**src/rtl/ddr_pixel_packer.sv**
```systemverilog
// rtl/ddr_pixel_packer.sv - streams nine per-direction BRAMs as 144-bit pixel beats
// Optional build macro PIXEL_PACK_SOF_EN adds m00_axis_tuser marking pixel 0.
module ddr_pixel_packer #(
    parameter int DATA_WIDTH    = 16,
    parameter int DEPTH         = 2500,
    parameter int ADDRESS_WIDTH = 12
) (
    input  logic                       m00_axis_aclk,
    input  logic                       m00_axis_aresetn,
    input  logic                       start,
    output logic                       busy,
    output logic                       done,
    output logic                       rd_en,
    output logic [ADDRESS_WIDTH-1:0]   rd_addr,
    input  logic [DATA_WIDTH-1:0]      n_q,
    input  logic [DATA_WIDTH-1:0]      null_q,
    input  logic [DATA_WIDTH-1:0]      ne_q,
    input  logic [DATA_WIDTH-1:0]      e_q,
    input  logic [DATA_WIDTH-1:0]      se_q,
    input  logic [DATA_WIDTH-1:0]      s_q,
    input  logic [DATA_WIDTH-1:0]      sw_q,
    input  logic [DATA_WIDTH-1:0]      w_q,
    input  logic [DATA_WIDTH-1:0]      nw_q,
    output logic                       m00_axis_tvalid,
    output logic [9*DATA_WIDTH-1:0]    m00_axis_tdata,
    output logic                       m00_axis_tlast,
`ifdef PIXEL_PACK_SOF_EN
    output logic                       m00_axis_tuser,
`endif
    output logic [9*DATA_WIDTH/8-1:0]  m00_axis_tstrb,
    input  logic                       m00_axis_tready
);
    localparam int BW = 9 * DATA_WIDTH;
    localparam int CW = ADDRESS_WIDTH + 1;
    localparam logic [CW-1:0] DEPTH_C = CW'(DEPTH);
    localparam logic [CW-1:0] LAST_C  = CW'(DEPTH - 1);

    typedef enum logic [1:0] {IDLE, RUN, DONE_S} state_t;
    state_t state, state_nxt;

    logic [CW-1:0]      issued;
    logic               inflight;
    logic               inflight_last;
    logic [1:0]         occ;
    logic               wr_ptr, rd_ptr;
    logic [1:0][BW-1:0] mem_data;
    logic [1:0]         mem_last;
    logic               pop, frame_start;
`ifdef PIXEL_PACK_SOF_EN
    logic               inflight_first;
    logic [1:0]         mem_first;
`endif

    assign pop             = m00_axis_tvalid && m00_axis_tready;
    assign m00_axis_tvalid = (occ != 2'd0);
    assign m00_axis_tdata  = mem_data[rd_ptr];
    assign m00_axis_tlast  = m00_axis_tvalid && mem_last[rd_ptr];
    assign m00_axis_tstrb  = '1;
`ifdef PIXEL_PACK_SOF_EN
    assign m00_axis_tuser  = m00_axis_tvalid && mem_first[rd_ptr];
`endif
    assign busy = (state == RUN);
    assign done = (state == DONE_S);

    // Credit rule: buffered + in-flight reads after this cycle's pop must stay below 2.
    always_comb begin
        state_nxt   = state;
        rd_en       = 1'b0;
        frame_start = 1'b0;
        case (state)
            IDLE: begin
                if (start) begin
                    state_nxt   = RUN;
                    frame_start = 1'b1;
                end
            end
            RUN: begin
                rd_en = (issued < DEPTH_C) &&
                        (({1'b0, occ} + {2'b00, inflight}) < (3'd2 + {2'b00, pop}));
                if (pop && m00_axis_tlast) begin
                    state_nxt = DONE_S;
                end
            end
            DONE_S:  state_nxt = IDLE;
            default: state_nxt = IDLE;
        endcase
    end

    always_ff @(posedge m00_axis_aclk or negedge m00_axis_aresetn) begin
        if (!m00_axis_aresetn) begin
            state         <= IDLE;
            issued        <= '0;
            rd_addr       <= '0;
            inflight      <= 1'b0;
            inflight_last <= 1'b0;
`ifdef PIXEL_PACK_SOF_EN
            inflight_first <= 1'b0;
`endif
        end else begin
            state         <= state_nxt;
            inflight      <= rd_en;
            inflight_last <= rd_en && (issued == LAST_C);
`ifdef PIXEL_PACK_SOF_EN
            inflight_first <= rd_en && (issued == '0);
`endif
            if (frame_start) begin
                issued  <= '0;
                rd_addr <= '0;
            end else if (rd_en) begin
                issued  <= issued + CW'(1);
                rd_addr <= rd_addr + ADDRESS_WIDTH'(1);
            end
        end
    end

    // Two-entry skid buffer; the BRAM word arriving this cycle belongs to last cycle's read.
    always_ff @(posedge m00_axis_aclk or negedge m00_axis_aresetn) begin
        if (!m00_axis_aresetn) begin
            mem_data <= '0;
            mem_last <= '0;
`ifdef PIXEL_PACK_SOF_EN
            mem_first <= '0;
`endif
            wr_ptr   <= 1'b0;
            rd_ptr   <= 1'b0;
            occ      <= 2'd0;
        end else begin
            if (inflight) begin
                mem_data[wr_ptr] <= {nw_q, w_q, sw_q, s_q, se_q, e_q, ne_q, null_q, n_q};
                mem_last[wr_ptr] <= inflight_last;
`ifdef PIXEL_PACK_SOF_EN
                mem_first[wr_ptr] <= inflight_first;
`endif
                wr_ptr <= ~wr_ptr;
            end
            if (pop) begin
                rd_ptr <= ~rd_ptr;
            end
            case ({inflight, pop})
                2'b10:   occ <= occ + 2'd1;
                2'b01:   occ <= occ - 2'd1;
                default: occ <= occ;
            endcase
        end
    end
endmodule

```
**config.mk**
```make
export PLATFORM = ihp-sg13g2
export DESIGN_NAME = ddr_pixel_packer
export DESIGN_NICKNAME = d
export VERILOG_FILES = /design/src/rtl/ddr_pixel_packer.sv
export SDC_FILE = /design/constraint.sdc
export NUM_CORES = 1
export LEC_CHECK = 0
export ABC_AREA = 1
export CORE_MARGIN = 30
export CORE_UTILIZATION = 39
export CTS_BUF_LIST = sg13g2_buf_4
export CTS_CLUSTER_DIAMETER = 120
export DETAILED_ROUTE_END_ITERATION = 10
export DONT_BUFFER_PORTS = 1
export PLACE_DENSITY = 0.56
export SLEW_MARGIN = 25
export SYNTH_ARGS = -nofsm -noshare
export SYNTH_HDL_FRONTEND = slang
export SYNTH_SLANG_ARGS = --single-unit
```
**constraint.sdc**
```tcl
create_clock -name m00_axis_aclk -period 1.3 [get_ports m00_axis_aclk]
set_clock_uncertainty 0.05 [all_clocks]
set_input_delay 0.26 -clock m00_axis_aclk [delete_from_list [all_inputs] [get_ports m00_axis_aclk]]
set_output_delay 0.26 -clock m00_axis_aclk [all_outputs]
set_load 0.01 [all_outputs]
```
==> run_results.csv, run 1 <==
group,metric,value,unit
run_status,status,"complete, but fails checks",
run_status,violations,"negative hold slack, max-fanout violations, negative setup slack",
worst_setup_path,start_kind,"flop",
sta,rsz0062_at_grt,"true",
detailed_routing,drtAntennaViolNets,0,
detailed_routing,wl,56600,microns
sta,period_share,112,%
worst_setup_path,crit_fanout,8,
run,drv_cap,0,
worst_setup_path,critPathRequiredTime,990,ps
sta,timing.setup.tns,-16020,ps
clocking,cts_buffers,50,
sta,tightestPinTransition,436,ps
synth,synth_top_cell_by_area,"dfrbpq_1",
pwr,power_switching,10.4,mW
clocking,htree_levels,3,
floorplanning,ios,327,
floorplanning,num_rows,68,
global_routing,grt_pass1_wl,83500,microns
sta,timing.fmax,685,MHz
synth,synth_cell_types,27,
synth,synth.avg_cell_area,17.9,sq um
clocking,clock_path_buffers,3,
synth,ys_seq_area_share,60.6,%
clocking,cts_tree,"built",
synth,synth_area_leaders,"dfrbpq_1, o21ai_1, mux2_1",
pwr,power_frac_comb,34.0,%
global_routing,grt_overflow,0,
floorplanning,die_y,319,microns
floorplanning,start_util,39.4,%
floorplanning,core,66400,sq um
pwr,vdd_drop_max,26.5,mV
detailed_routing,drtPass1Iterations,4,
synth,ys_top_cells_by_count,"dfrbpq_1, nand2_1, o21ai_1",
clocking,path_clk_slew,60,ps
sta,maxSlewViolCount,0,
placement,dp_slack,-43.4,ps
clocking,cts_sinks,323,
synth,ys.flop_type,"dfrbpq_1",
sta,slew_headroom,82.6,%
placement,port_buffers,0,
sta,setup_viol,145,
synth,syn-instance-count,1456,
synth,synth_most_common_cell,"dfrbpq_1",
sta,layout_min_cycle_time,1460,ps
placement,gp_congestion,0.572,
detailed_routing,vias_per_cell,6.02,
detailed_routing,route.detailed.wl_per_inst,32.3,microns
sta,final-hold-violation-count,4,
worst_setup_path,critical-path-top-delay-family,"buffers and inverters",
layout,diodes,0,
global_routing,grt.total_usage,7.09,%
layout,post-route-util,46.7,%
layout,nNetsFinal,1893,
worst_setup_path,crit_slowest_cell,"dfrbpq_2",
pwr,p_int,27.5,mW
worst_setup_path,critical_path_class,"reg -> out",
pwr,power_frac_seq,55.9,%
floorplanning,nWellTaps,0,
synth,synth.cell_area,26100,sq um
worst_setup_path,crit_chain,"buf_8 > buf_16 > buf_4 > mux2_2",
layout,syn2layout_area_growth,18.6,%
worst_setup_path,max_stage_delay,220,ps
worst_hold_path,hp-class,"in -> async",
pwr,p_leak,2420,nW
global_routing,grt_max_degree,324,
worst_setup_path,arrival,1150,ps
pwr,p_clk_share,10.2,%
worst_setup_path,critPathCaptureType,"output port",
floorplanning,die_width,319,microns
synth,ys_ff_latch,323,
detailed_routing,drc,0,
layout,stdcell_area,31000,sq um
pwr,power_density,1230,nW/um^2
sta,drv_fanout,1,
synth,synth_warnings,1,
detailed_routing,dr_total_vias,10500,
sta,hold_slack,-50.2,ps
pwr,switching_share,27.5,%
worst_setup_path,crit_buf_inv,3,
global_routing,grt_pass1_vias,11300,
placement,place_area,26900,sq um
detailed_routing,drt-initial-drc-count,455,
floorplanning,die_area,102000,sq um
global_routing,antenna_found_initial,1,
synth,yosysTopAreaCellShare,60.6,%
clocking,ctsRootBufferMaster,"buf_4",
sta,fin_ws,-159,ps
placement,hpwl,41500,microns
layout,drive_above_1_share,15.8,%
clocking,clk_latency,420,ps
[final cells by class]
cell class,instances,area (sq um)
Sequential cell,323,15800
Clock buffer,57,827
Fill cell,3810,35400
Timing Repair Buffer,325,4380
Tie cell,18,131
Inverter,167,924
Clock inverter,1,10.9
Multi-Input combinational cell,860,8860
[state kept, by name, summed over array words and instances, names as in the netlist]
name	count
rd_addr	12
state	2
issued	13
wr_ptr	1
occ	2
mem_last	2
inflight	1
inflight_last	1
mem_data	288
rd_ptr	1
[timing repair]
action / CTS / global route
pin swaps: 3 / 6
setup buffers: 8 / 6
gates resized for setup: 174 / 33
hold endpoints to repair: 292 / 11
endpoints found under the setup margin: 160 / 200
hold buffers: 145 / 2
gates cloned: 0 / 0
[per-layer routing]
layer / track usage (%) / vias to the layer above / wire (microns)
Metal4: 0 / 2 / 481
Metal3: 12.4 / 95 / 27100
Metal2: 16.3 / 4941 / 29000
Metal5: 0 / - / 1
Metal1: - / 5510 / -
[power groups by stage]
stage	combinational, mW	sequential (mW)	clock [mW]
4_1_cts	12.9	21.2	3.97
6_report	12.9	21.2	3.86
5_1_grt	14.2	21.5	4.34
3_3_place_gp	11.2	21.3	0
3_5_place_dp	11.3	21.4	0
2_1_floorplan	7.83	21.0	0
[final timing paths]
check                                           from                       end  slack (ps)  cells past startpoint
min                                 m00_axis_aresetn    rd_addr[8]$_DFFE_PN0P_         -50                      0
min reg2reg                 mem_data[47]$_DFFE_PN0P_  mem_data[47]$_DFFE_PN0P_         240                      2
min in group m00_axis_aclk           m00_axis_tready      state[1]$_DFFE_PN0P_         130                      3
max reg2reg                    issued[7]$_DFFE_PN0P_     issued[6]$_DFFE_PN0P_          90                     11
max in group asynchronous           m00_axis_aresetn   mem_data[7]$_DFFE_PN0P_         610                      1
max                               rd_ptr$_DFFE_PN0P_        m00_axis_tdata[17]        -160                      4
[cell usage in the layout (no fill, tap or decap), types with 16 or more instances in the layout]
cell type | Yosys | final
a21oi_1 | 17 | 16
buf_1 | 96 | 119
buf_2 | 6 | 22
buf_4 | 2 | 66
buf_8 | 1 | 22
dfrbpq_1 | 323 | 314
dlygate4sd3_1 | 0 | 146
inv_1 | 165 | 163
mux2_1 | 144 | 28
mux2_2 | 0 | 116
nand2_1 | 315 | 311
nor2_1 | 27 | 21
o21ai_1 | 297 | 297
tiehi | 1 | 18
[logic make-up after synthesis]
group                     count (synthesis)  share of synthesized area, %
AOI/OAI and AO/OA                       315                          11.0
xor gates and xnor gates                  6                         0.333
buffers and inverters                   272                          6.60
DFF                                     323                          60.6
muxes                                   144                          10.0
other                                     1                        0.0278
and+or+nand+nor                         395                          11.5
[metrics by stage]
stage          hold WS (ps)  power (mW)  instances
6_report              -50.2        37.9       1751
5_1_grt                64.4        40.1       1751
4_1_cts                21.8        38.0       1743
3_5_place_dp            219        32.7       1532
3_3_place_gp            217        32.5       1530
2_1_floorplan           206        28.8       1473
No activity file was read; power rests on OpenSTA's default activity.
==> inputs of run 2 (changes only) <==
--- a/config.mk
+++ b/config.mk
@@ -8,11 +8,12 @@
 export ABC_AREA = 1
 export CORE_MARGIN = 30
 export CORE_UTILIZATION = 39
-export CTS_BUF_LIST = sg13g2_buf_4
+export CTS_BUF_LIST = sg13g2_buf_8
 export CTS_CLUSTER_DIAMETER = 120
 export DETAILED_ROUTE_END_ITERATION = 10
 export DONT_BUFFER_PORTS = 1
 export PLACE_DENSITY = 0.56
+export RECOVER_POWER = 100
 export SLEW_MARGIN = 25
 export SYNTH_ARGS = -nofsm -noshare
 export SYNTH_HDL_FRONTEND = slang
==> run_results.csv, run 2 (synthesis results as in run 1) <==
group,metric,value,unit
run_status,status,"complete, but fails checks",
run_status,violations,"negative setup slack",
clocking,clk_latency,300,ps
floorplanning,ios,327,
worst_hold_path,hp-class,"in -> async",
floorplanning,start_util,39.4,%
layout,layout_commonest_cell,"dfrbpq_1",
sta,fin_ws,-32.3,ps
worst_setup_path,critical-path-top-delay-family,"buffers and inverters",
sta,maxSlewViolCount,0,
detailed_routing,route.detailed.wl_per_inst,33.4,microns
global_routing,antenna_found_initial,0,
run,drv_cap,0,
worst_setup_path,critical_path_class,"reg -> out",
detailed_routing,drtAntennaViolNets,0,
clocking,cts_tree,"built",
layout,layout_common_cells,"dfrbpq_1, nand2_1, o21ai_1",
layout,drive_above_1_share,15.0,%
pwr,p_leak,2460,nW
sta,drv_fanout,0,
sta,layout_min_cycle_time,1330,ps
layout,largest_register_ffs,288,
layout,reg.largest.list,"mem_data x288, issued x13, rd_addr x12",
worst_setup_path,ff2ff_setup_slack,-10,ps
sta,timing.fmax,751,MHz
clocking,clock_path_buffers,3,
clocking,htree_levels,3,
worst_setup_path,crit_chain,"buf_8 > buf_16 > buf_4 > mux2_2",
floorplanning,die_y,319,microns
sta,final-hold-violation-count,0,
worst_setup_path,cp.depth,4,
global_routing,grt_pass1_vias,10800,
detailed_routing,dr_total_vias,10300,
sta,tightestPinTransition,723,ps
sta,period_share,102,%
worst_setup_path,start_kind,"flop",
worst_setup_path,crit_slowest_cell,"mux2_2",
layout,post-route-util,45.3,%
global_routing,grt.total_usage,6.94,%
floorplanning,core,66400,sq um
detailed_routing,drc,0,
worst_setup_path,reg2reg_depth,7,
clocking,path_clk_slew,30,ps
layout,post_layout_nonfiller_instances,1671,
global_routing,grt_pass1_wl,81100,microns
global_routing,grt_overflow,0,
worst_setup_path,crit_fanout,8,
placement,hpwl,41500,microns
layout,nNetsFinal,1813,
worst_setup_path,critPathCaptureType,"output port",
floorplanning,die_width,319,microns
detailed_routing,wl,55800,microns
layout,largest-register,"mem_data",
sta,setup_viol,59,
sta,rsz0062_at_grt,"true",
worst_setup_path,critPathRequiredTime,990,ps
pwr,vdd_drop_max,10.7,mV
placement,dp_slack,-43.4,ps
clocking,cts_sinks,323,
detailed_routing,drt-initial-drc-count,451,
global_routing,grt_max_degree,324,
detailed_routing,drtPass1Iterations,5,
floorplanning,nWellTaps,0,
layout,syn2layout_area_growth,15.2,%
pwr,power_density,1310,nW/um^2
worst_setup_path,arrival,1020,ps
worst_setup_path,crit_buf_inv,3,
detailed_routing,vias_per_cell,6.17,
clocking,cts_buffers,50,
worst_setup_path,rr_startpoint,"inflight$_DFF_PN0_",
floorplanning,num_rows,68,
clocking,ctsRootBufferMaster,"buf_8",
placement,gp_congestion,0.572,
worst_setup_path,max_stage_delay,210,ps
sta,slew_headroom,71.2,%
placement,dp_cells,1532,
floorplanning,die_area,102000,sq um
placement,port_buffers,0,
worst_setup_path,r2r_end,"mem_data[86]$_DFFE_PN0P_",
layout,diodes,0,
==> run 2: cell types whose count changed in the layout (fill, tap and decap cells not counted), moves of 2 or more <==
cell,before,now
dlygate4sd3_1,146,65
inv_2,2,0
buf_4,66,8
mux2_2,116,113
buf_1,119,137
buf_8,22,78
inv_1,163,165
dfrbpq_1,314,316
dfrbpq_2,9,7
buf_2,22,8
mux2_1,28,31
==> run 2: worst max-delay path by stage <==
| stage | from | to | slack (ps) |
|---|---|---|---|
| floorplan | rd_ptr$_DFFE_PN0P_ | m00_axis_tdata[100] | 140 |
| global placement | m00_axis_tready | rd_addr[8]$_DFFE_PN0P_ | 40 |
| detailed placement | inflight$_DFF_PN0_ | mem_data[157]$_DFFE_PN0P_ | -40 |
| CTS | rd_ptr$_DFFE_PN0P_ | m00_axis_tdata[129] | -90 |
| global route | occ[0]$_DFFE_PN0P_ | issued[7]$_DFFE_PN0P_ | -150 |
| finish | rd_ptr$_DFFE_PN0P_ | m00_axis_tdata[32] | -30 |
==> run 2: metrics by stage <==
stage	power [mW]	cell area, sq um	hold WS, ps	TNS, ps
final	39.6	30100	38.7	-678
after global routing	41.8	30100	0.169	-19580
after CTS	39.7	29400	0.156	-7320
after detailed placement	32.7	26900	219	-196
after global placement	32.5	26900	217	0
after floorplan	28.8	26200	206	0
==> run 2: where the power goes <==
group          switching (mW)  total, mW  internal, mW
logic                    6.65       12.5          5.89
registers                1.41       21.3          19.8
clock network            2.53       5.76          3.23
total                    10.6       39.6          29.0
==> run 2: area by class of cell <==
class / instances / area [sq um]
multi-input combinational: 860 / 8840
sequential: 323 / 15800
clock buffer: 57 / 1340
clock inverter: 1 / 10.9
tie: 18 / 131
inverter: 167 / 920
fill: 3864 / 36300
timing repair buffer: 245 / 3010
==> run 2: what timing repair did <==
action,4_1_cts,5_1_grt
setup endpoints to repair,156,171
endpoints found under the hold margin,37,45
hold buffers,28,37
resized for setup,148,43
pin swaps,6,7
setup buffers,13,6
gates cloned,0,0
==> run 2: metal layers <==
layer | track usage (%) | up-vias | wire (microns)
Metal5 | 0 | - | 12
Metal4 | 0 | 5 | 432
Metal3 | 12.3 | 107 | 26900
Metal2 | 15.8 | 4843 | 28500
Metal1 | - | 5359 | -
==> run 2: worst register-to-register path: stages (launching register included) <==
cell and delay [ps]:
dfrbpq_1 190, buf_1 120, nand2b_1 120, buf_8 120, buf_1 200, buf_1 230
nand2_1 100, o21ai_1 50
==> inputs of run 3 (changes only) <==
--- a/config.mk
+++ b/config.mk
@@ -5,14 +5,14 @@
 export SDC_FILE = /design/constraint.sdc
 export NUM_CORES = 1
 export LEC_CHECK = 0
-export ABC_AREA = 1
+export ABC_AREA = 0
 export CORE_MARGIN = 30
 export CORE_UTILIZATION = 39
 export CTS_BUF_LIST = sg13g2_buf_8
 export CTS_CLUSTER_DIAMETER = 120
 export DETAILED_ROUTE_END_ITERATION = 10
 export DONT_BUFFER_PORTS = 1
-export PLACE_DENSITY = 0.56
+export PLACE_DENSITY = 0.57
 export RECOVER_POWER = 100
 export SLEW_MARGIN = 25
 export SYNTH_ARGS = -nofsm -noshare
==> run_results.csv, run 3 <==
group,metric,value,unit
layout,nNetsFinal,1463,
layout,drive_above_1_share,22.4,%
synth,yosysTopAreaCellShare,61.2,%
layout,reg.largest.list,"mem_data x288, issued x13, rd_addr x12",
floorplanning,start_util,39.2,%
synth,synth_area_leaders,"dfrbpq_1, mux2_1, buf_1",
sta,timing.setup.tns,-1930,ps
run_status,status,"complete, but fails checks",
clocking,htree_levels,3,
detailed_routing,drt-initial-drc-count,409,
pwr,vdd_drop_max,23.7,mV
synth,synth_cell_types,37,
layout,n_fill_cell,3397,
global_routing,antenna_found_initial,1,
worst_setup_path,start_kind,"flop",
sta,setup_viol,81,
worst_setup_path,crit_fanout,6,
sta,tightestPinTransition,729,ps
placement,gp_congestion,0.564,
sta,hold_slack,40.4,ps
worst_setup_path,critPathRequiredTime,1440,ps
synth,ys.flop_type,"dfrbpq_1",
detailed_routing,drtPass1Iterations,4,
sta,timing.fmax,715,MHz
floorplanning,die_y,317,microns
sta,period_share,108,%
layout,diodes,0,
run_status,violations,"max-fanout violations, negative setup slack",
placement,hpwl,39200,microns
synth,synth_top_cell_by_area,"dfrbpq_1",
detailed_routing,wl_metal2,28800,microns
detailed_routing,wl_metal4,691,microns
floorplanning,ios,327,
sta,maxSlewViolCount,0,
synth,synth_warnings,1,
sta,fin_ws,-98.3,ps
run,drv_cap,0,
worst_setup_path,arrival,1540,ps
worst_setup_path,critPathCaptureType,"flop",
synth,synth_most_common_cell,"mux2_1",
worst_setup_path,critical_path_class,"reg -> reg",
sta,slew_headroom,70.9,%
global_routing,grt_pass1_vias,9341,
clocking,ctsRootBufferMaster,"buf_8",
clocking,cts_tree,"built",
layout,largest_register_ffs,288,
pwr,p_leak,2410,nW
clocking,path_clk_slew,40,ps
detailed_routing,dr_total_vias,8659,
detailed_routing,vias_per_cell,6.55,
layout,layout_common_cells,"mux2_1, dfrbpq_1, dlygate4sd3_1",
synth,ys_seq_area_share,61.2,%
placement,place_area,26700,sq um
floorplanning,nWellTaps,0,
layout,syn2layout_area_growth,25.8,%
global_routing,grt_max_degree,324,
worst_hold_path,hp-class,"in -> reg",
clocking,clk_latency,310,ps
global_routing,grt_overflow,0,
detailed_routing,drc,0,
synth,ys_ff_latch,323,
synth,synth.avg_cell_area,26.3,sq um
layout,layout_commonest_cell,"mux2_1",
placement,port_buffers,0,
floorplanning,die_width,317,microns
layout,largest-register,"mem_data",
clocking,cts_sinks,323,
pwr,power_density,1310,nW/um^2
detailed_routing,wl_metal3,25900,microns
synth,ys_top_cells_by_count,"mux2_1, dfrbpq_1, buf_1",
sta,final-hold-violation-count,0,
floorplanning,core,66000,sq um
detailed_routing,route.detailed.wl_per_inst,41.9,microns
clocking,cts_buffers,50,
floorplanning,num_rows,68,
sta,layout_min_cycle_time,1400,ps
synth,syn-instance-count,981,
floorplanning,die_area,101000,sq um
global_routing,grt.total_usage,6.78,%
global_routing,grt_pass1_wl,77200,microns
layout,stdcell_area,32500,sq um
sta,drv_fanout,1,
synth,synth.cell_area,25800,sq um
detailed_routing,drtAntennaViolNets,0,
pwr,power,42.7,mW
clocking,clock_path_buffers,3,
sta,rsz0062_at_grt,"true",
detailed_routing,wl,55400,microns
-- run 3: changes by cell type in the layout (fill, tap and decap cells not counted), sizes merged, moves of 6 or more --
| cell | before | now |
|---|---|---|
| nand4 | 2 | 8 |
| or3 | 0 | 10 |
| nor2 | 32 | 15 |
| buf | 237 | 215 |
| nor2b | 14 | 7 |
| dlygate4sd3 | 65 | 186 |
| mux2 | 144 | 436 |
| o21ai | 297 | 18 |
| inv | 168 | 16 |
| nand2 | 320 | 10 |
| nor3 | 10 | 4 |
-- run 3: cell type report --
class | instances | area, sq um | share of cell area [%]
Sequential cell | 323 | 15800 | 48.7
Multi-Input combinational cell | 563 | 9480 | 29.2
Timing Repair Buffer | 344 | 5620 | 17.3
Clock buffer | 57 | 1340 | 4.14
Tie cell | 18 | 131 | 0.402
Inverter | 15 | 94.3 | 0.290
Clock inverter | 1 | 10.9 | 0.0335
-- run 3: layer usage --
| metal | up-vias | share of wire (%) | track usage [%] |
|---|---|---|---|
| Metal5 | - | 0 | 0 |
| Metal1 | 4408 | - | - |
| Metal4 | 0 | 1.2 | 0 |
| Metal3 | 70 | 47 | 11.7 |
| Metal2 | 4181 | 52 | 15.8 |
-- run 3: timing repair --
action | CTS | global route
pin swaps | 8 | 19
setup endpoints to repair | 148 | 378
hold endpoints to repair | 168 | 115
hold buffers | 109 | 77
setup buffers | 7 | 20
resized for setup | 120 | 113
-- run 3: power breakdown --
part	internal (mW)	switching, mW
clock	3.23	2.53
combinational	9.50	5.91
sequential	20.0	1.53
total	32.8	9.97
-- run 3: worst paths after layout --
check	from	end	slack, ps	cells past startpoint
max in group asynchronous	m00_axis_aresetn	rd_addr[4]$_DFFE_PN0P_	430	1
worst max-delay path	issued[5]$_DFFE_PN0P_	issued[9]$_DFFE_PN0P_	-100	10
worst min register to register	wr_ptr$_DFFE_PN0P_	wr_ptr$_DFFE_PN0P_	250	1
worst max register to register	issued[5]$_DFFE_PN0P_	issued[9]$_DFFE_PN0P_	-100	10
min in group asynchronous	m00_axis_aresetn	mem_data[20]$_DFFE_PN0P_	470	1
worst min-delay path	se_q[9]	mem_data[217]$_DFFE_PN0P_	40	1
-- run 3: stage by stage --
step                setup slack, ps  std cells  utilization (%)
floorplan                      62.5        998                -
global placement               32.3       1051             40.4
detailed placement            -7.32       1051             40.4
CTS                            -118       1225             45.8
global route                   -172       1321             49.2
finish                        -98.3       1321             49.2
-- run 3: logic make-up after synthesis --
group | share of synthesized area, %
AO/OA/AOI/OAI | 1.38
XOR/XNOR | 0.562
buffers and inverters | 3.07
flip-flops | 61.2
multiplexers | 30.6
other | 0.0281
AND/OR/NAND/NOR | 3.12
-- run 3: critical path, stage by stage (launching register included) --
cell and delay (ps):
dfrbpq_2 190, or4_1 220, a21oi_2 70, nand4_1 100, buf_4 120, buf_1 80
buf_8 80, buf_8 80, buf_8 70, or3_1 150, a21oi_2 60
